Note: the PDK is modified. The flow below ran on IHP SG13G2 with a modified .lib file, in which the cells' delays, pin capacitances and power were randomly rescaled. The results are therefore not those of the original IHP SG13G2. The other PDK files (.lef, .gds, wire RC) are unchanged.

==> src/rtl/output_buffer_ctrl_if.sv <==
// Result handshake bundle between output_buffer_ctrl (master) and the core (slave).
// Carries the 32-bit lane-code word, its valid/ready pair and the completion pulse.
interface output_buffer_ctrl_if;
  logic [31:0] result_o;
  logic        result_valid_o;
  logic        result_ready_i;
  logic        done_o;

  modport master (
    output result_o,
    output result_valid_o,
    output done_o,
    input  result_ready_i
  );

  modport slave (
    input  result_o,
    input  result_valid_o,
    input  done_o,
    output result_ready_i
  );
endinterface

==> src/rtl/output_buffer_ctrl.sv <==
// Sequences one PIM readout: ADC capture into output buffers, encoder wait, result handshake.
// Optional statistics counters are enabled by defining OUTBUF_CTRL_STATS_EN.
module output_buffer_ctrl #(
  parameter int ENC_LAT     = 1,
  parameter int TIMEOUT_CYC = 255
) (
  input  logic                clk_i,
  input  logic                rst_i,
  input  logic                start_i,
  input  logic [2:0]          mode_i,
  input  logic                adc_valid_i,
  input  logic [3:0][6:0]     encoder_output_i,
  output logic [2:0]          pim_mode_o,
  output logic                buf_load_1_o,
  output logic                buf_load_2_o,
  output logic                busy_o,
  output logic                err_o,
`ifdef OUTBUF_CTRL_STATS_EN
  output logic [15:0]         done_cnt_o,
  output logic [7:0]          err_cnt_o,
  input  logic                stats_clr_i,
`endif
  output_buffer_ctrl_if.master res_if
);

  typedef enum logic [2:0] {
    IDLE,
    CAP1,
    CAP2,
    ENC_WAIT,
    OUT
  } state_e;

  typedef enum logic [2:0] {
    MODE_NONE     = 3'b000,
    MODE_PARALLEL = 3'b101,
    MODE_RBR      = 3'b110
  } mode_e;

  // One wait counter serves both the ADC timeout and the encoder latency.
  localparam logic [7:0] TMO_LAST = 8'(TIMEOUT_CYC - 1);
  localparam logic [7:0] LAT_LAST = 8'(ENC_LAT - 1);

  state_e      r_state;
  state_e      w_state_nxt;
  mode_e       r_mode;
  logic [7:0]  r_cnt;
  logic [31:0] r_result;
  logic        r_done;
  logic        r_err;

  logic        w_load1;
  logic        w_load2;
  logic        w_mode_ld;
  logic        w_capture;
  logic        w_done_nxt;
  logic        w_err_nxt;
  logic        w_mode_legal;

  assign w_mode_legal = (mode_i == MODE_PARALLEL) || (mode_i == MODE_RBR);

  // NOTE: sequential state uses non-blocking assignments so every register samples pre-edge values.
  always_ff @(posedge clk_i) begin
    if (rst_i) r_state <= IDLE;
    else       r_state <= w_state_nxt;
  end

  // NOTE: every combinational output gets a default first so no path can infer a latch.
  always_comb begin
    w_state_nxt = r_state;
    w_load1     = 1'b0;
    w_load2     = 1'b0;
    w_mode_ld   = 1'b0;
    w_capture   = 1'b0;
    w_done_nxt  = 1'b0;
    w_err_nxt   = 1'b0;
    case (r_state)
      IDLE: begin
        if (start_i) begin
          if (w_mode_legal) begin
            w_mode_ld   = 1'b1;
            w_state_nxt = CAP1;
          end else begin
            w_err_nxt = 1'b1;
          end
        end
      end
      CAP1: begin
        if (adc_valid_i) begin
          w_load1     = 1'b1;
          w_state_nxt = (r_mode == MODE_PARALLEL) ? CAP2 : ENC_WAIT;
        end else if (r_cnt == TMO_LAST) begin
          w_err_nxt   = 1'b1;
          w_state_nxt = IDLE;
        end
      end
      CAP2: begin
        if (adc_valid_i) begin
          w_load2     = 1'b1;
          w_state_nxt = ENC_WAIT;
        end else if (r_cnt == TMO_LAST) begin
          w_err_nxt   = 1'b1;
          w_state_nxt = IDLE;
        end
      end
      ENC_WAIT: begin
        if (r_cnt == LAT_LAST) begin
          w_capture   = 1'b1;
          w_state_nxt = OUT;
        end
      end
      OUT: begin
        if (res_if.result_ready_i) begin
          w_done_nxt  = 1'b1;
          w_state_nxt = IDLE;
        end
      end
      default: w_state_nxt = IDLE;
    endcase
  end

  // Counter restarts on every state entry and only runs in the timed states.
  always_ff @(posedge clk_i) begin
    if (rst_i) begin
      r_cnt <= '0;
    end else if ((w_state_nxt != r_state) || (r_state == IDLE) || (r_state == OUT)) begin
      r_cnt <= '0;
    end else begin
      r_cnt <= r_cnt + 8'd1;
    end
  end

  always_ff @(posedge clk_i) begin
    if (rst_i) begin
      r_mode   <= MODE_NONE;
      r_result <= '0;
      r_done   <= 1'b0;
      r_err    <= 1'b0;
    end else begin
      r_done <= w_done_nxt;
      r_err  <= w_err_nxt;
      if (w_mode_ld) r_mode <= mode_e'(mode_i);
      if (w_capture) begin
        for (int i = 0; i < 4; i++) begin
          r_result[8*i +: 8] <= {1'b0, encoder_output_i[i]};
        end
      end
    end
  end

  assign busy_o                = (r_state != IDLE);
  assign pim_mode_o            = busy_o ? r_mode : MODE_NONE;
  assign buf_load_1_o          = w_load1;
  assign buf_load_2_o          = w_load2;
  assign err_o                 = r_err;
  assign res_if.result_o       = r_result;
  assign res_if.result_valid_o = (r_state == OUT);
  assign res_if.done_o         = r_done;

`ifdef OUTBUF_CTRL_STATS_EN
  logic [15:0] r_done_cnt;
  logic [7:0]  r_err_cnt;

  always_ff @(posedge clk_i) begin
    if (rst_i || stats_clr_i) begin
      r_done_cnt <= '0;
      r_err_cnt  <= '0;
    end else begin
      if (w_done_nxt)                          r_done_cnt <= r_done_cnt + 16'd1;
      if (w_err_nxt && (r_err_cnt != 8'hFF))   r_err_cnt  <= r_err_cnt + 8'd1;
    end
  end

  assign done_cnt_o = r_done_cnt;
  assign err_cnt_o  = r_err_cnt;
`endif

endmodule
==> src/flat_wrapper.sv <==
// flat-port wrapper written by rule: the top's interface ports become plain ports
module output_buffer_ctrl_flat 
#(
  parameter int ENC_LAT     = 1,
  parameter int TIMEOUT_CYC = 255
)
  (clk_i, rst_i, start_i, mode_i, adc_valid_i, encoder_output_i, pim_mode_o, buf_load_1_o, buf_load_2_o, busy_o, err_o, res_if_result_o, res_if_result_valid_o, res_if_done_o, res_if_result_ready_i);
  output_buffer_ctrl_if res_if_i ();
  input  logic clk_i;
  input  logic rst_i;
  input  logic start_i;
  input  logic [2:0] mode_i;
  input  logic adc_valid_i;
  input  logic [3:0][6:0] encoder_output_i;
  output logic [2:0] pim_mode_o;
  output logic buf_load_1_o;
  output logic buf_load_2_o;
  output logic busy_o;
  output logic err_o;
  output wire logic [$bits(res_if_i.result_o)-1:0] res_if_result_o;
  output wire logic [$bits(res_if_i.result_valid_o)-1:0] res_if_result_valid_o;
  output wire logic [$bits(res_if_i.done_o)-1:0] res_if_done_o;
  input wire logic [$bits(res_if_i.result_ready_i)-1:0] res_if_result_ready_i;
  assign res_if_result_o = res_if_i.result_o;
  assign res_if_result_valid_o = res_if_i.result_valid_o;
  assign res_if_done_o = res_if_i.done_o;
  assign res_if_i.result_ready_i = res_if_result_ready_i;
  output_buffer_ctrl #(.ENC_LAT(ENC_LAT), .TIMEOUT_CYC(TIMEOUT_CYC)) u_core (.clk_i(clk_i), .rst_i(rst_i), .start_i(start_i), .mode_i(mode_i), .adc_valid_i(adc_valid_i), .encoder_output_i(encoder_output_i), .pim_mode_o(pim_mode_o), .buf_load_1_o(buf_load_1_o), .buf_load_2_o(buf_load_2_o), .busy_o(busy_o), .err_o(err_o), .res_if(res_if_i));
endmodule
==> config.mk <==
export PLATFORM = ihp-sg13g2
export DESIGN_NAME = output_buffer_ctrl_flat
export DESIGN_NICKNAME = d
export VERILOG_FILES = /design/src/rtl/output_buffer_ctrl_if.sv /design/src/rtl/output_buffer_ctrl.sv /design/src/flat_wrapper.sv
export SDC_FILE = /design/constraint.sdc
export NUM_CORES = 1
export LEC_CHECK = 0
export ABC_CLOCK_PERIOD_IN_PS = 2900
export BUFFER_PORTS_ARGS = -buffer_cell sg13g2_buf_2
export CAP_MARGIN = 25
export CORE_ASPECT_RATIO = 0.5
export CORE_MARGIN = 20
export CORE_UTILIZATION = 33
export CTS_BUF_LIST = sg13g2_buf_8
export CTS_CLUSTER_DIAMETER = 30
export DETAILED_ROUTE_END_ITERATION = 8
export LIB_FILES = /design/modified/sg13g2_stdcell_typ_1p20V_25C.lib
export PLACE_DENSITY_LB_ADDON = 0.15
export SLEW_MARGIN = 15
export SYNTH_ARGS = -nofsm -noshare
export SYNTH_HDL_FRONTEND = slang
export SYNTH_SLANG_ARGS = --single-unit
==> constraint.sdc <==
create_clock -name clk_i -period 2.9 [get_ports clk_i]
set_input_delay 0.58 -clock clk_i [delete_from_list [all_inputs] [get_ports clk_i]]
set_output_delay 0.58 -clock clk_i [all_outputs]
set_load 0.05 [all_outputs]
==> ihp-sg13g2_excerpts/config.mk <==
# Excerpt of ihp-sg13g2/config.mk
# A value set with ?= is a default, which the design's own settings replace.
export DONT_USE_CELLS += \
sg13g2_lgcp_1 \
sg13g2_sighold \
sg13g2_slgcp_1 \
sg13g2_dfrbp_2
export IO_PLACER_V ?= Metal2
export IO_PLACER_H ?= Metal3
export MIN_ROUTING_LAYER    ?= Metal2
export MAX_ROUTING_LAYER    ?= Metal5
==> ihp-sg13g2_excerpts/tech.lef <==
# Excerpt of ihp-sg13g2/lef/sg13g2_tech.lef
LAYER Metal2
  TYPE ROUTING ;
  DIRECTION VERTICAL ;
  PITCH 0.48 ;
  WIDTH 0.20 ;
END Metal2
LAYER Metal3
  TYPE ROUTING ;
  DIRECTION HORIZONTAL ;
  PITCH 0.42 ;
  WIDTH 0.20 ;
END Metal3
LAYER Metal4
  TYPE ROUTING ;
  DIRECTION VERTICAL ;
  PITCH 0.48 ;
  WIDTH 0.20 ;
END Metal4
LAYER Metal5
  TYPE ROUTING ;
  DIRECTION HORIZONTAL ;
  PITCH 0.42 ;
  WIDTH 0.20 ;
END Metal5
# Excerpt of ihp-sg13g2/lef/sg13g2_stdcell.lef
SITE CoreSite
  CLASS CORE ;
  SIZE 0.48 BY 3.78 ;
END CoreSite
==> ihp-sg13g2_excerpts/setRC.tcl <==
# Excerpt of ihp-sg13g2/setRC.tcl
# kohm/um and pF/um, for estimates until the routed wires are extracted.
set_layer_rc -layer Metal2 -resistance 2.53519E-03 -capacitance 1.69121E-04
set_layer_rc -layer Metal3 -resistance 1.54329E-03 -capacitance 1.82832E-04
set_layer_rc -layer Metal4 -resistance 6.31424E-04 -capacitance 1.66454E-04
set_layer_rc -layer Metal5 -resistance 6.84051E-04 -capacitance 8.57431E-05
set_wire_rc -signal -resistance 2.07259E-03 -capacitance 1.73072E-04
set_wire_rc -clock -resistance 2.48603E-03 -capacitance 1.44812E-04
==> ihp-sg13g2_excerpts/modified/cells.lib <==
/* modified .lib: these are not the original PDK's values */
/* An excerpt, not the whole library; the values are the modified ones that the flow read. It holds,
   for a selection of cell families, the type with the most total area after synthesis of the first
   run. It also covers part of the worst setup path after synthesis of the first run. Delay tables
   are given for some arcs of that path, cut to the rows and columns near its slews and loads. The
   other tables are samples, cut to their first index points. Other cells, attributes and tables are
   omitted. */
/* /design/modified/sg13g2_stdcell_typ_1p20V_25C.lib (modified) */
library (sg13g2_stdcell_typ_1p20V_25C) {
  delay_model : table_lookup;
  capacitive_load_unit (1,pf);
  leakage_power_unit : "1pW";
  time_unit : "1ns";
  voltage_unit : "1V";
  nom_voltage : 1.2;
  power_lut_template (POWER_7x7ds1) {
    variable_1 : input_transition_time;
    variable_2 : total_output_net_capacitance;
  }
  lu_table_template (TIMING_DELAY_7x7ds1) {
    variable_1 : input_net_transition;
    variable_2 : total_output_net_capacitance;
  }
  power_lut_template (passive_POWER_7x1ds1) {
    variable_1 : input_transition_time;
  }
  cell (sg13g2_a21oi_1) {
    area : 9.072;
    cell_leakage_power : 62.9624;
    pin (Y) {
      direction : "output";
      function : "!((A1*A2)+B1)";
      max_capacitance : 0.3;
      timing () {
        related_pin : "A1";
        timing_sense : negative_unate;
        timing_type : combinational;
        cell_rise (TIMING_DELAY_7x7ds1) {
          index_1 ("0.0186, 0.0966");
          index_2 ("0.001, 0.0234");
          values ( \
            "0.0586378, 0.223379", \
            "0.0908097, 0.263952" \
          );
        }
      }
      internal_power () {
        related_pin : "B1";
        rise_power (POWER_7x7ds1) {
          index_1 ("0.0186, 0.0966");
          index_2 ("0.001, 0.0234");
          values ( \
            "0.00315284, 0.00378189", \
            "0.00306927, 0.00343201" \
          );
        }
      }
    }
    pin (A1) {
      direction : "input";
      capacitance : 0.00226044;
      rise_capacitance : 0.00223944;
      fall_capacitance : 0.00228144;
    }
    pin (A2) {
      direction : "input";
      capacitance : 0.00228712;
      rise_capacitance : 0.00232187;
      fall_capacitance : 0.00225237;
    }
    pin (B1) {
      direction : "input";
      capacitance : 0.00215872;
      rise_capacitance : 0.0022116;
      fall_capacitance : 0.00210584;
    }
  }
  cell (sg13g2_and2_1) {
    area : 9.072;
    cell_leakage_power : 126.601;
    pin (X) {
      direction : "output";
      function : "(A*B)";
      max_capacitance : 0.3;
      timing () {
        related_pin : "A";
        timing_sense : positive_unate;
        timing_type : combinational;
        cell_rise (TIMING_DELAY_7x7ds1) {
          index_1 ("0.0186, 0.0966");
          index_2 ("0.001, 0.0234");
          values ( \
            "0.0762421, 0.155344", \
            "0.11326, 0.193482" \
          );
        }
      }
    }
    pin (A) {
      direction : "input";
      capacitance : 0.00241543;
      rise_capacitance : 0.00241715;
      fall_capacitance : 0.0024137;
    }
    pin (B) {
      direction : "input";
      capacitance : 0.00240931;
      rise_capacitance : 0.00246002;
      fall_capacitance : 0.0023586;
    }
  }
  cell (sg13g2_buf_8) {
    area : 23.5872;
    cell_leakage_power : 616.494;
    pin (X) {
      direction : "output";
      function : "A";
      max_capacitance : 2.4;
      timing () {
        related_pin : "A";
        timing_sense : positive_unate;
        timing_type : combinational;
        cell_rise (TIMING_DELAY_7x7ds1) {
          index_1 ("0.0186, 0.0966, 0.174");
          index_2 ("0.001, 0.1872, 0.312");
          values ( \
            "0.0692793, 0.159602, 0.213997", \
            "0.116161, 0.207942, 0.262152", \
            "0.146662, 0.240877, 0.294971" \
          );
        }
      }
    }
    pin (A) {
      direction : "input";
      capacitance : 0.00616736;
      rise_capacitance : 0.00627037;
      fall_capacitance : 0.00606436;
    }
  }
  cell (sg13g2_dfrbpq_1) {
    area : 48.9888;
    cell_leakage_power : 270.573;
    pin (Q) {
      direction : "output";
      function : "IQ";
      max_capacitance : 0.3;
      timing () {
        related_pin : "CLK";
        timing_sense : non_unate;
        timing_type : rising_edge;
        cell_rise (TIMING_DELAY_7x7ds1) {
          index_1 ("0.0186, 0.0966");
          index_2 ("0.001, 0.0234");
          values ( \
            "0.167254, 0.237065", \
            "0.207455, 0.277881" \
          );
        }
      }
    }
    pin (CLK) {
      direction : "input";
      capacitance : 0.0026312;
      rise_capacitance : 0.00282088;
      fall_capacitance : 0.00240989;
      internal_power () {
        rise_power (passive_POWER_7x1ds1) {
          index_1 ("0.0186, 0.0966, 0.174");
          values ( \
            "0.0142504, 0.013752, 0.0137861" \
          );
        }
      }
    }
    pin (D) {
      direction : "input";
      capacitance : 0.00134864;
      rise_capacitance : 0.00133905;
      fall_capacitance : 0.00135823;
    }
    pin (RESET_B) {
      direction : "input";
      capacitance : 0.00483233;
      rise_capacitance : 0.00484176;
      fall_capacitance : 0.00482446;
    }
    ff (IQ,IQN) {
      clear : "RESET_B'";
      clocked_on : "CLK";
      next_state : "D";
    }
  }
  cell (sg13g2_inv_1) {
    area : 5.4432;
    cell_leakage_power : 32.7617;
    pin (Y) {
      direction : "output";
      function : "!(A)";
      max_capacitance : 0.3;
      timing () {
        related_pin : "A";
        timing_sense : negative_unate;
        timing_type : combinational;
        cell_fall (TIMING_DELAY_7x7ds1) {
          index_1 ("0.0186, 0.0966, 0.174");
          index_2 ("0.001, 0.0234");
          values ( \
            "0.0246559, 0.0894638", \
            "0.0492084, 0.146134", \
            "0.0625044, 0.18835" \
          );
        }
      }
    }
    pin (A) {
      direction : "input";
      capacitance : 0.0030395;
      rise_capacitance : 0.00309435;
      fall_capacitance : 0.00298465;
    }
  }
  cell (sg13g2_mux2_2) {
    area : 19.9584;
    cell_leakage_power : 256.712;
    pin (X) {
      direction : "output";
      function : "(!S*A0)+(S*A1)";
      max_capacitance : 0.6;
      timing () {
        related_pin : "A0";
        timing_sense : positive_unate;
        timing_type : combinational;
        cell_rise (TIMING_DELAY_7x7ds1) {
          index_1 ("0.0186, 0.0966, 0.174");
          index_2 ("0.001, 0.0468, 0.078");
          values ( \
            "0.0963122, 0.179505, 0.226812", \
            "0.136627, 0.220299, 0.267528", \
            "0.165915, 0.251344, 0.298558" \
          );
        }
      }
    }
    pin (A0) {
      direction : "input";
      capacitance : 0.00196818;
      rise_capacitance : 0.0019962;
      fall_capacitance : 0.00194015;
    }
    pin (A1) {
      direction : "input";
      capacitance : 0.00204144;
      rise_capacitance : 0.00206956;
      fall_capacitance : 0.00201332;
    }
    pin (S) {
      direction : "input";
      capacitance : 0.00357995;
      rise_capacitance : 0.00361291;
      fall_capacitance : 0.00354698;
    }
  }
  cell (sg13g2_nand2b_1) {
    area : 9.072;
    cell_leakage_power : 96.4635;
    pin (Y) {
      direction : "output";
      function : "!(!A_N*B)";
      max_capacitance : 0.3;
      timing () {
        related_pin : "A_N";
        timing_sense : positive_unate;
        timing_type : combinational;
        cell_rise (TIMING_DELAY_7x7ds1) {
          index_1 ("0.0186, 0.0966, 0.174");
          index_2 ("0.001, 0.0234, 0.039");
          values ( \
            "0.0974081, 0.219843, 0.301227", \
            "0.159775, 0.283277, 0.365011", \
            "0.199108, 0.32374, 0.405345" \
          );
        }
      }
      internal_power () {
        related_pin : "B";
        rise_power (POWER_7x7ds1) {
          index_1 ("0.0186, 0.0966");
          index_2 ("0.001, 0.0234");
          values ( \
            "0.00201671, 0.00216785", \
            "0.0018739, 0.00203765" \
          );
        }
      }
    }
    pin (A_N) {
      direction : "input";
      capacitance : 0.00221976;
      rise_capacitance : 0.00224938;
      fall_capacitance : 0.00219014;
    }
    pin (B) {
      direction : "input";
      capacitance : 0.00299512;
      rise_capacitance : 0.00311227;
      fall_capacitance : 0.00287797;
    }
  }
  cell (sg13g2_nor2_1) {
    area : 7.2576;
    cell_leakage_power : 60.5342;
    pin (Y) {
      direction : "output";
      function : "!(A+B)";
      max_capacitance : 0.3;
    }
    pin (A) {
      direction : "input";
      capacitance : 0.00228051;
      rise_capacitance : 0.00225914;
      fall_capacitance : 0.00230189;
    }
    pin (B) {
      direction : "input";
      capacitance : 0.00218929;
      rise_capacitance : 0.00224458;
      fall_capacitance : 0.00213401;
    }
  }
  cell (sg13g2_nor4_1) {
    area : 10.8864;
    pin (Y) {
      direction : "output";
      function : "!(A+B+C+D)";
      max_capacitance : 0.3;
      timing () {
        related_pin : "D";
        timing_sense : negative_unate;
        timing_type : combinational;
        cell_rise (TIMING_DELAY_7x7ds1) {
          index_1 ("0.0186, 0.0966");
          index_2 ("0.0234, 0.039, 0.0648, 0.108");
          values ( \
            "0.65752, 1.0115, 1.59634, 2.5746", \
            "0.706689, 1.06232, 1.649, 2.62822" \
          );
        }
      }
    }
    pin (A) {
      direction : "input";
      capacitance : 0.00224006;
      rise_capacitance : 0.0022143;
      fall_capacitance : 0.00226582;
    }
    pin (B) {
      direction : "input";
      capacitance : 0.00225225;
      rise_capacitance : 0.0022454;
      fall_capacitance : 0.00225909;
    }
    pin (C) {
      direction : "input";
      capacitance : 0.00222925;
      rise_capacitance : 0.00223963;
      fall_capacitance : 0.00221886;
    }
    pin (D) {
      direction : "input";
      capacitance : 0.00212444;
      rise_capacitance : 0.00219334;
      fall_capacitance : 0.00205555;
    }
  }
  cell (sg13g2_o21ai_1) {
    area : 9.072;
    cell_leakage_power : 94.98;
    pin (Y) {
      direction : "output";
      function : "!((A1+A2)*B1)";
      max_capacitance : 0.3;
      timing () {
        related_pin : "A1";
        timing_sense : negative_unate;
        timing_type : combinational;
        cell_rise (TIMING_DELAY_7x7ds1) {
          index_1 ("0.0186, 0.0966");
          index_2 ("0.001, 0.0234, 0.039");
          values ( \
            "0.0761993, 0.254935, 0.377322", \
            "0.108697, 0.291876, 0.414586" \
          );
        }
      }
    }
    pin (A1) {
      direction : "input";
      capacitance : 0.00256238;
      rise_capacitance : 0.00263278;
      fall_capacitance : 0.00249198;
    }
    pin (A2) {
      direction : "input";
      capacitance : 0.00253886;
      rise_capacitance : 0.00268093;
      fall_capacitance : 0.00239678;
    }
    pin (B1) {
      direction : "input";
      capacitance : 0.00243932;
      rise_capacitance : 0.00250771;
      fall_capacitance : 0.00237093;
    }
  }
  cell (sg13g2_or2_1) {
    area : 9.072;
    cell_leakage_power : 54.0006;
    pin (X) {
      direction : "output";
      function : "(A+B)";
      max_capacitance : 0.3;
      timing () {
        related_pin : "A";
        timing_sense : positive_unate;
        timing_type : combinational;
        cell_rise (TIMING_DELAY_7x7ds1) {
          index_1 ("0.0186, 0.0966, 0.174");
          index_2 ("0.001, 0.0234, 0.039");
          values ( \
            "0.0806044, 0.174948, 0.237057", \
            "0.133748, 0.22884, 0.291025", \
            "0.168021, 0.264356, 0.326482" \
          );
        }
      }
    }
    pin (A) {
      direction : "input";
      capacitance : 0.00175281;
      rise_capacitance : 0.0017461;
      fall_capacitance : 0.00175951;
    }
    pin (B) {
      direction : "input";
      capacitance : 0.00163096;
      rise_capacitance : 0.00166776;
      fall_capacitance : 0.00159414;
    }
  }
  cell (sg13g2_tiehi) {
    area : 7.2576;
    cell_leakage_power : 44.7109;
    pin (L_HI) {
      direction : "output";
      function : "1";
    }
  }
  cell (sg13g2_xor2_1) {
    area : 14.5152;
    cell_leakage_power : 168.183;
    pin (X) {
      direction : "output";
      function : "(A^B)";
      max_capacitance : 0.3;
      timing () {
        related_pin : "A";
        timing_sense : non_unate;
        timing_type : combinational;
        cell_rise (TIMING_DELAY_7x7ds1) {
          index_1 ("0.0186, 0.0966, 0.174");
          index_2 ("0.001, 0.0234, 0.039");
          values ( \
            "0.0974855, 0.316507, 0.466515", \
            "0.144984, 0.371453, 0.521949", \
            "0.174051, 0.417706, 0.569461" \
          );
        }
      }
    }
    pin (A) {
      direction : "input";
      capacitance : 0.00465367;
      rise_capacitance : 0.00470906;
      fall_capacitance : 0.00459827;
    }
    pin (B) {
      direction : "input";
      capacitance : 0.00415984;
      rise_capacitance : 0.00422558;
      fall_capacitance : 0.0040941;
    }
  }
}
# results with the modified .lib
======== Yosys cells after proc, flatten, opt, wreduce, memory -nomap -nowiden ========
Index checks and enable logic that the tools add are counted.
storage, ports and cells
  flip-flop bits (word level) ............. 44
  input port bits ......................... 36
cells by class
  $add $sub $neg .......................... 1
  eq/ne operators ......................... 9
  multiplexer cells ....................... 24
  bitwise gates (word level) .............. 1
  reductions and logical operators ........ 9
operator list
  kind                                                                   count
  3-bit 2-to-1 mux                                                       8
  3-bit case mux with 5 select lines                                     1
  1-bit 2-to-1 mux                                                       14
  3-bit equality test, second input constant                             4
  8-bit by 1-bit adder with 8-bit output, second input constant          1
  8-bit equality test, second input constant                             1
  8-bit zero test                                                        1
  3-bit by 2-bit equality test with 1-bit output, second input constant  2
  2-bit OR reduction                                                     3
  3-bit by 1-bit equality test with 1-bit output, second input constant  1
  3-bit zero test                                                        1
  1-bit logical OR                                                       3
  3-bit != test                                                          1
  3-bit nonzero test                                                     1
  1-bit case mux with 2 select lines                                     1
  1-bit NOT                                                              1

======== Depth between registers and ports, before layout ========
Gate-level depths: netlist of the first run.
  depth after elaboration ................. 9
  mapped depth ............................ 8
  gate-level depth less buffers ........... 4

======== Worst setup path after synthesis of the first run ========
Ideal clock, no wire load.
  path kind ............................... input-to-output
  start ................................... in adc_valid_i
  end ..................................... out buf_load_2_o
  arrival time ............................ 1.938 ns
  data required time ...................... 2.320 ns
  slack ................................... 0.382 ns
  stages on the path ...................... 2
  buffers on the path ..................... 0
  cells stage by stage .................... inv_1 nor4_1
between the ends
  cells in the longest elaborated chain, start to end .. 2
RTL lines
  item              line                      source
  start, declared   flat_wrapper.sv:13        input logic adc_valid_i;
  1-bit 2-to-1 mux  output_buffer_ctrl.sv:98  if (adc_valid_i) begin
  1-bit 2-to-1 mux  output_buffer_ctrl.sv:77  case (r_state)
  end, declared     flat_wrapper.sv:17        output logic buf_load_2_o;
Every way passes these cells.

======== Worst setup path in the final report of the first run ========
  start ................................... reg u_core.r_state[1]
  end ..................................... out res_if_result_valid_o
between the ends
  cells in the longest elaborated chain, start to end .. 1
RTL lines
  item                    line                       source
  start, declared         output_buffer_ctrl.sv:44   state_e r_state;
  start signal, assigned  output_buffer_ctrl.sv:65   else r_state <= w_state_nxt;
  3-bit equality test     output_buffer_ctrl.sv:157  assign res_if.result_valid_o = (r_state == OUT);
  end, declared           flat_wrapper.sv:21         output wire logic [$bits(res_if_i.result_valid_o)-1:0] res_if_result_valid_o;
Every way passes these cells.

======== Use of the excerpt's cells after synthesis of the first run ========
instances and area
  cell                           count  total area (µm²)
  dfrbpq_1                       44     2155.5
  a21oi_1                        34     308.4
  nand2b_1                       33     299.4
  buf_8                          6      141.5
  o21ai_1                        8      72.6
  nor2_1                         9      65.3
  inv_1                          9      49.0
  or2_1                          5      45.4
  nor4_1                         4      43.5
  mux2_2                         1      20.0
  and2_1                         2      18.1
  xor2_1                         1      14.5
  tiehi                          1      7.3
  types not in the excerpt (17)  85     800.2
  all cells                      242    4040.7

======== Slew, load and delay along the worst setup path after synthesis of the first run ========
Ideal clock, no wire load.
launch
  path kind ............................... input-to-output
  arrival at the input port ............... 0.5800 ns
arcs
  cell    arc   edges       slew at the input (ns)  fanout  load capacitance (pF)  cell delay (ns)
  inv_1   A->Y  rise->fall  0.0000                  4       0.0082                 0.0371
  nor4_1  D->Y  fall->rise  0.0343                  2       0.0522                 1.3211
at the end point
  arrival time ............................ 1.9383 ns
  data required time ...................... 2.3200 ns
  slack ................................... 0.3817 ns

# results with the modified .lib
==> results of run 1 <==
[power by group]
group,internal [W],total [W],switching (W)
Sequential,0.00107,0.00107,0.00000242
Clock,0.000325,0.000470,0.000144
Combinational,0.0000387,0.0000881,0.0000493
Total,0.00143,0.00163,0.000196
[layout by cell type, fill, tap and decap left out, types with 5 or more instances in the layout]
cell | Yosys | final
sg13g2_buf_8 | 6 | 9
sg13g2_buf_2 | 3 | 72
sg13g2_a221oi_1 | 10 | 10
sg13g2_buf_1 | 9 | 15
sg13g2_nand3_1 | 6 | 6
sg13g2_inv_1 | 9 | 13
sg13g2_a21oi_1 | 34 | 34
sg13g2_dfrbpq_1 | 44 | 44
sg13g2_nand2_1 | 38 | 38
sg13g2_o21ai_1 | 8 | 8
sg13g2_tiehi | 1 | 44
sg13g2_or2_1 | 5 | 5
sg13g2_nand2b_1 | 33 | 33
sg13g2_nor2_1 | 9 | 9
[per-stage QoR]
step / cells / worst slack (ns)
after floorplan: 288 / 0.382
final: 368 / 0.827
after global routing: 368 / 0.659
after detailed placement: 355 / 0.721
after global placement: 355 / 0.818
after CTS: 368 / 0.787
[final timing paths]
kind,from,end,depth (start not counted)
setup reg to reg,u_core.r_cnt[0],u_core.r_cnt[4],4
hold reg to reg,u_core.r_mode[2],u_core.r_mode[2],2
hold / removal,u_core.r_mode[2],u_core.r_mode[2],2
setup / recovery,u_core.r_state[1],res_if_result_valid_o,5
[layer usage]
metal,vias to the layer above,GRT usage (%)
Metal1,1048,-
Metal4,0,0
Metal2,804,11.7
Metal3,24,7.76
Metal5,-,0
[area by class of cell]
class                   instances  area [sq um]  area share (%)
clock buffers                   9           212            4.16
repair buffers                 87           762            14.9
tie cells                      48           348            6.82
clock inverters                 4          21.8           0.426
flip-flops and latches         44          2160            42.2
multi-input cells             167          1560            30.5
inverters                       9          49.0           0.959
[state kept, by name (all words and copies together) (netlist names)]
register	flops
u_core.r_cnt	8
u_core.err_o	1
u_core.res_if.done_o	1
u_core.res_if.result_o	28
u_core.r_state	3
u_core.r_mode	3
[logic make-up (layout without fill, tap and decap cells)]
kind of cell / Yosys count / count (layout) / synth area share [%]
AND/OR/NAND/NOR: 112 / 112 / 24.2
AO/OA/AOI/OAI: 52 / 52 / 13.0
other: 2 / 48 / 0.359
multiplexers: 2 / 2 / 0.943
flip-flops: 44 / 44 / 53.3
XOR/XNOR: 1 / 1 / 0.359
buffers and inverters: 29 / 109 / 7.72
[worst max-delay path, cell delays in order (launching register included)]
cell	delay, ns
sg13g2_dfrbpq_1	0.21
sg13g2_buf_1	0.16
sg13g2_nor2_1	0.40
sg13g2_nand2_1	0.26
sg13g2_inv_1	0.08
sg13g2_buf_2	0.19
==> flow_summary.rst, run 1 <==
.. list-table::
   :header-rows: 1

   * - Metric
     - Value
   * - Antenna violations before repair
     - 0
   * - Vias in the first global route
     - ~1,900
   * - Maximum vdd ir drop
     - 2630 uV
   * - Number of remaining DRC errors
     - 0
   * - Top-count cell post-synth
     - sg13g2_dfrbpq_1
   * - Setup tns final
     - 0 ns
   * - Overall overflow remaining after global route
     - 0
   * - Clk Tree Root Cell
     - sg13g2_buf_8
   * - Largest cells by area after synthesis
     - sg13g2_dfrbpq_1, sg13g2_a21oi_1, sg13g2_nand2b_1, sg13g2_nand2_1, sg13g2_a221oi_1
   * - Layout Area Growth over Synthesis
     - 26.4%
   * - Leak Pwr
     - a little over 300 nW
   * - Maximum number of pins on one net before global-route repair
     - 9
   * - GRT Overall Usage
     - 4.74%
   * - Number of setup buffers added after CTS
     - 0
   * - Total wire length after detailed routing
     - between 8 and 9 mm
   * - Slew Limit Headroom
     - 74.9%
   * - Capturing element type of the critical path
     - primary output
   * - IO Pins
     - 77
   * - Uppermost signal routing layer after detailed routing
     - Metal4
   * - Primary flip-flop cell chosen by synthesis mapping
     - sg13g2_dfrbpq_1
   * - Clock tree sinks
     - 44
   * - RSZ-0062 raised after global routing
     - no
   * - Number of DRC markers after the initial detailed-route iteration
     - 68
   * - Initial standard-cell utilization of the core
     - 36.1%
   * - Layout Nets
     - about 400
   * - Maximum fanout encountered on the critical timing path
     - 6
   * - First-pass GRT wire length
     - between 10 and 15 mm
   * - Number of buffers inserted by hold repair at cts
     - 0
   * - Worst Tran Pin Value
     - 0.630 ns
   * - Number of well taps
     - 0
   * - Share of Yosys cell area claimed by the top area cell type
     - between 50% and 60%
   * - Min Clock Period, post-route
     - approximately 2.1 ns
   * - Number of antenna cells inserted
     - 0
   * - Netlist Area Pre-Place
     - 0.00404 sq mm
   * - Number of pins with negative max-slew slack in the final report
     - 0
   * - Synth warnings
     - 1
   * - Die Footprint
     - 0.0232 sq mm
   * - Share of layout cells above drive strength 1
     - 22.8%
   * - Routability congestion estimate
     - 0.532
   * - Initial DRT Pass Iterations
     - 4
   * - Routed wl Metal4
     - between 70 and 80 um
   * - Post-place instance area
     - between 0.004 and 0.005 sq mm
   * - Total design power
     - 0.00163 W
   * - Number of routed nets with antenna violations
     - 0
   * - FMAX
     - approximately 480 MHz
   * - Routed length on Metal2
     - 4.50 mm
   * - Largest buffer count on any clock path
     - 2
   * - Reg2reg setup slack
     - just over 0.8 ns
   * - Run status
     - finished, final reports clean
   * - Endpoints failing setup
     - 0
   * - Ranking of synthesized cells by instance count
     - sg13g2_dfrbpq_1, sg13g2_nand2_1, sg13g2_a21oi_1
   * - # Max-Cap Violations
     - 0
   * - Minimum hold slack
     - 0.370 ns
   * - Data arrival at the endpoint of the critical path
     - 1.49 ns
   * - Count of buffers from port buffering
     - 72
   * - Register bit total from synthesis
     - 44
   * - Clock input transition at the sequential cells of the worst setup and hold paths
     - around 0.030 ns
   * - Critical setup path kind
     - flop to primary output
   * - Mean number of vias per cell
     - 5.10
   * - DR WL/cell
     - 22.1 um
   * - Count of vias placed by the detailed router
     - 1,876
   * - Number of buffers inserted during clock tree synthesis
     - 9
   * - Areal power density over the cells
     - 319 mW/mm^2
   * - Max-fanout violation count
     - 0
   * - Final HPWL DP
     - 6.57 mm
   * - Metal3 WL
     - approximately 3.5 mm
   * - Worst skew pair latency
     - 0.20 ns
   * - Share of the clock period used by the worst path after layout
     - 71.5%
   * - Mapped Cells
     - around 240
   * - CP Launch Type
     - flop
   * - Endpoint required time on the critical path
     - 2.32 ns
   * - Average footprint of a synthesized cell
     - 16.7 sq um
   * - CTS-repair resized insts
     - 0
   * - Post-synthesis sequential area ratio
     - between 50 and 60%
   * - Clock tree from TritonCTS
     - done
   * - Die height
     - 118 um
   * - Area of all placed cells without fillers
     - 0.00511 sq mm
   * - Netlist cell types
     - 30
   * - Core region area
     - 0.0112 sq mm
   * - Top cell type by total area after synthesis
     - sg13g2_dfrbpq_1
   * - Layout Utilization
     - 45.6%
   * - Filler cell count in the final layout
     - 705
   * - Setup Skew
     - 0.00212 ns
   * - FP Rows
     - 19
   * - Hold Violations, Final
     - 0
   * - Worst hold-check path type
     - flop to flop
   * - Die boundary width
     - 196 um
   * - Level count of the clock H-tree
     - 3
Note: power is estimated with default switching activity, not from simulation.
==> run 2, diff against run 1 <==
Settings changed: ABC_AREA set to 1, ABC_CLOCK_PERIOD_IN_PS 2900 to 1900.
Clock period 2.9 ns to 1.9 ns, I/O delays scaled along.
# results with the modified .lib
==> flow_summary.rst, run 2 <==
.. list-table::
   :header-rows: 1

   * - Metric
     - Value
   * - Run status
     - finished, final reports clean (unchanged)
   * - # Max-Cap Violations
     - 0 (unchanged)
   * - Maximum number of pins on one net before global-route repair
     - 9 (unchanged)
   * - Die boundary width
     - 194 um (was 196 um)
   * - Reg2reg setup slack
     - 0.23 ns (was 0.83 ns)
   * - FMAX
     - 593 MHz
   * - Endpoint required time on the critical path
     - 1.52 ns (was 2.32 ns)
   * - Netlist Area Pre-Place
     - 0.00391 sq mm (was 0.00404 sq mm)
   * - Critical setup path kind
     - flop to primary output (unchanged)
   * - Clk Tree Root Cell
     - sg13g2_buf_8 (unchanged)
   * - Metal3 WL
     - 3.29 mm (was 3.54 mm)
   * - IO Pins
     - 77 (unchanged)
   * - Flip-flop and latch area
     - 0.00216 sq mm (unchanged)
   * - Number of routed nets with antenna violations
     - 0 (unchanged)
   * - Filler cell count in the final layout
     - 693 (was 705)
   * - Standard cell with the maximum stage delay on the critical path
     - sg13g2_nand3_1 (was sg13g2_nor2_1)
   * - Top cell type by total area after synthesis
     - sg13g2_dfrbpq_1 (unchanged)
   * - FF-to-FF path depth
     - 8 (was 4)
   * - Min Clock Period, post-route
     - 1.69 ns
   * - Clock tree from TritonCTS
     - done (unchanged)
   * - Level count of the clock H-tree
     - 3 (unchanged)
   * - Count of vias placed by the detailed router
     - 1,793 (was 1,876)
   * - Layout Nets
     - 412 (was 402)
   * - Flip-flop count of the largest register, all copies and words added
     - 28 (unchanged)
   * - Vias in the first global route
     - 1,897 (was 1,941)
   * - Worst R2R Start
     - u_core.r_state[1] (was u_core.r_cnt[0])
   * - Total design power
     - 0.00250 W (was 0.00163 W)
   * - Number of well taps
     - 0 (unchanged)
   * - Layout Utilization
     - 46.2% (was 45.6%)
   * - Most common cell after layout, fill and taps aside
     - sg13g2_buf_2 (unchanged)
   * - Clock input transition at the sequential cells of the worst setup and hold paths
     - 0.04 ns (was 0.03 ns)
   * - Overall overflow remaining after global route
     - 0 (unchanged)
   * - First-pass GRT wire length
     - 12.1 mm (was 12.4 mm)
   * - Number of DRC markers after the initial detailed-route iteration
     - 57 (was 68)
   * - Final HPWL DP
     - 6.44 mm (was 6.57 mm)
   * - Register bit total from synthesis
     - 44 (unchanged)
   * - Worst Tran Pin Value
     - 0.337 ns (was 0.630 ns)
   * - Largest cells by area after synthesis
     - sg13g2_dfrbpq_1, sg13g2_a21oi_1, sg13g2_o21ai_1, sg13g2_inv_1, sg13g2_and3_1 (was sg13g2_dfrbpq_1, sg13g2_a21oi_1, sg13g2_nand2b_1, sg13g2_nand2_1, sg13g2_a221oi_1)
   * - Die Footprint
     - 0.0227 sq mm (was 0.0232 sq mm)
   * - Synth warnings
     - 1 (unchanged)
   * - Leading cell types in the layout, fill and taps excluded
     - sg13g2_buf_2, sg13g2_inv_1, sg13g2_dfrbpq_1, sg13g2_tiehi, sg13g2_a21oi_1 (was sg13g2_buf_2, sg13g2_dfrbpq_1, sg13g2_tiehi, sg13g2_nand2_1, sg13g2_a21oi_1)
   * - Ranking of synthesized cells by instance count
     - sg13g2_inv_1, sg13g2_dfrbpq_1, sg13g2_a21oi_1 (was sg13g2_dfrbpq_1, sg13g2_nand2_1, sg13g2_a21oi_1)
   * - Areal power density over the cells
     - 490 mW/mm^2 (was 319 mW/mm^2)
   * - Share of Yosys cell area claimed by the top area cell type
     - 55.1% (was 53.3%)
   * - Netlist cell types
     - 28 (was 30)
   * - Critical Path End
     - buf_load_1_o (was res_if_result_valid_o)
   * - Slew Limit Headroom
     - 86.6% (was 74.9%)
   * - Antenna violations before repair
     - 0 (unchanged)
   * - Number of pins with negative max-slew slack in the final report
     - 0 (unchanged)
   * - Largest buffer count on any clock path
     - 2 (unchanged)
   * - Mapped Cells
     - 245 (was 242)
   * - Post-synthesis sequential area ratio
     - 55.1% (was 53.3%)
   * - Cell breakdown of the critical path
     - inv_4 -> nor2_1 -> nand3_1 -> inv_1 -> buf_2 (was buf_1 -> nor2_1 -> nand2_1 -> inv_1 -> buf_2)
   * - Hold Violations, Final
     - 0 (unchanged)
   * - Share of layout cells above drive strength 1
     - 26.5% (was 22.8%)
   * - Number of antenna cells inserted
     - 0 (unchanged)
   * - Clock tree sinks
     - 44 (unchanged)
   * - DR WL/cell
     - 21.0 um (was 22.1 um)
   * - Maximum vdd ir drop
     - 7170 uV (was 2630 uV)
   * - Initial standard-cell utilization of the core
     - 35.5% (was 36.1%)
   * - Mean number of vias per cell
     - 4.74 (was 5.10)
   * - Minimum hold slack
     - 0.338 ns (was 0.370 ns)
   * - Post-place setup slack
     - 0.218 ns (was 0.721 ns)
   * - Top-count cell post-synth
     - sg13g2_inv_1 (was sg13g2_dfrbpq_1)
   * - Max-fanout violation count
     - 0 (unchanged)
   * - Crit path max-delay family
     - simple AND/OR/NAND/NOR gates (unchanged)
   * - Initial DRT Pass Iterations
     - 4 (unchanged)
   * - Number of buffers inserted during clock tree synthesis
     - 9 (unchanged)
   * - Leak Pwr
     - 296 nW (was 302 nW)
   * - Endpoint of the most critical register-to-register path
     - u_core.res_if.result_o[19] (was u_core.r_cnt[4])
   * - Routed wl Metal4
     - 38 um (was 75 um)
   * - Number of buffers inserted by hold repair at cts
     - 0 (unchanged)
   * - Routed length on Metal2
     - 4.59 mm (was 4.50 mm)
   * - Count of buffers from port buffering
     - 72 (unchanged)
   * - Capturing element type of the critical path
     - primary output (unchanged)
   * - GRT Overall Usage
     - 4.82% (was 4.74%)
   * - Multi-input logic area
     - 0.00131 sq mm (was 0.00156 sq mm)
   * - Setup Skew
     - 0.00157 ns (was 0.00212 ns)
   * - Share of the clock period used by the worst path after layout
     - 88.8%
   * - Layout Area Growth over Synthesis
     - 30.4% (was 26.4%)
   * - FP Rows
     - 19 (unchanged)
   * - Stage delay of the slowest cell on the critical path
     - 0.29 ns (was 0.40 ns)
   * - Critical Path Source
     - u_core.r_state[0] (was u_core.r_state[1])
   * - Number of logic stages on the critical path including buffering
     - 5 (unchanged)
   * - Average footprint of a synthesized cell
     - 16.0 sq um (was 16.7 sq um)
   * - Worst skew pair latency
     - 0.21 ns (was 0.20 ns)
   * - Routability congestion estimate
     - 0.554 (was 0.532)
   * - Data arrival at the endpoint of the critical path
     - 1.31 ns (was 1.49 ns)
   * - Total wire length after detailed routing
     - 7.92 mm (was 8.12 mm)
   * - Worst hold-check path type
     - flop to flop (unchanged)
   * - Number of remaining DRC errors
     - 0 (unchanged)
   * - Critical path buffer and inverter count
     - 3 (unchanged)
   * - Core region area
     - 0.0110 sq mm (was 0.0112 sq mm)
   * - Setup ws final
     - 0.212 ns (was 0.827 ns)
   * - Primary flip-flop cell chosen by synthesis mapping
     - sg13g2_dfrbpq_1 (unchanged)
   * - Die height
     - 117 um (was 118 um)
   * - Maximum fanout encountered on the critical timing path
     - 4 (was 6)
   * - CP Launch Type
     - flop (unchanged)
   * - Endpoints failing setup
     - 0 (unchanged)
==> run 2: routing by layer <==
layer	share of wire (%)	up-vias	global-route usage, %
Metal3	42	16	7.67
Metal5	0	-	0
Metal4	0.48	0	0
Metal2	58	741	12.1
Metal1	-	1036	-
==> run 2: what timing repair did <==
| action | 4_1_cts | 5_1_grt |
|---|---|---|
| setup buffers | 0 | 1 |
| setup endpoints to repair | 0 | 6 |
| gates resized for setup | 0 | 2 |
==> run 2: worst min path at each step <==
stage | from | end | cells after the start | slack [ns]
after global placement | u_core.r_mode[1] | u_core.r_mode[1] | 2 | 0.32
after CTS | u_core.r_mode[1] | u_core.r_mode[1] | 2 | 0.34
after floorplan | u_core.r_mode[1] | u_core.r_mode[1] | 2 | 0.30
final | u_core.r_mode[1] | u_core.r_mode[1] | 2 | 0.34
after global routing | encoder_output_i[1] | u_core.res_if.result_o[1] | 3 | 0.36
after detailed placement | u_core.r_mode[1] | u_core.r_mode[1] | 2 | 0.33
==> run 2: kinds of logic after synthesis <==
logic type,after synthesis,share of synthesized area [%]
AO/OA/AOI/OAI,75,17.8
other,2,0.371
XOR/XNOR,5,1.86
buffers and inverters,64,11.3
AND/OR/NAND/NOR,55,13.6
flip-flops,44,55.1
==> run 2: per-stage QoR <==
step | cells | area (sq um) | TNS (ns)
2_1_floorplan | 291 | 4250 | 0
3_3_place_gp | 364 | 4850 | 0
3_5_place_dp | 364 | 4850 | 0
4_1_cts | 377 | 5090 | 0
5_1_grt | 378 | 5100 | -0.0169
6_report | 378 | 5100 | 0
==> run 2: worst register-to-register path, stage by stage (launching register included) <==
cell,delay (ns)
sg13g2_dfrbpq_1,0.24
sg13g2_nand2_2,0.20
sg13g2_nor2_2,0.22
sg13g2_nand2_2,0.20
sg13g2_inv_2,0.14
sg13g2_buf_1,0.20
sg13g2_buf_1,0.17
sg13g2_o21ai_1,0.08
sg13g2_a21oi_1,0.09
==> run 2: final cells by class <==
cell class	instances	share of cell area, %
clock buffers	9	4.16
repair buffers	87	14.9
tie cells	48	6.83
clock inverters	4	0.427
multi-input cells	135	25.6
flip-flops and latches	44	42.3
inverters	51	5.73
==> run 2: report_power, final <==
group          internal (W)  switching [W]
Combinational     0.0000575      0.0000788
Sequential          0.00164     0.00000515
Clock              0.000496       0.000223
Total               0.00219       0.000307
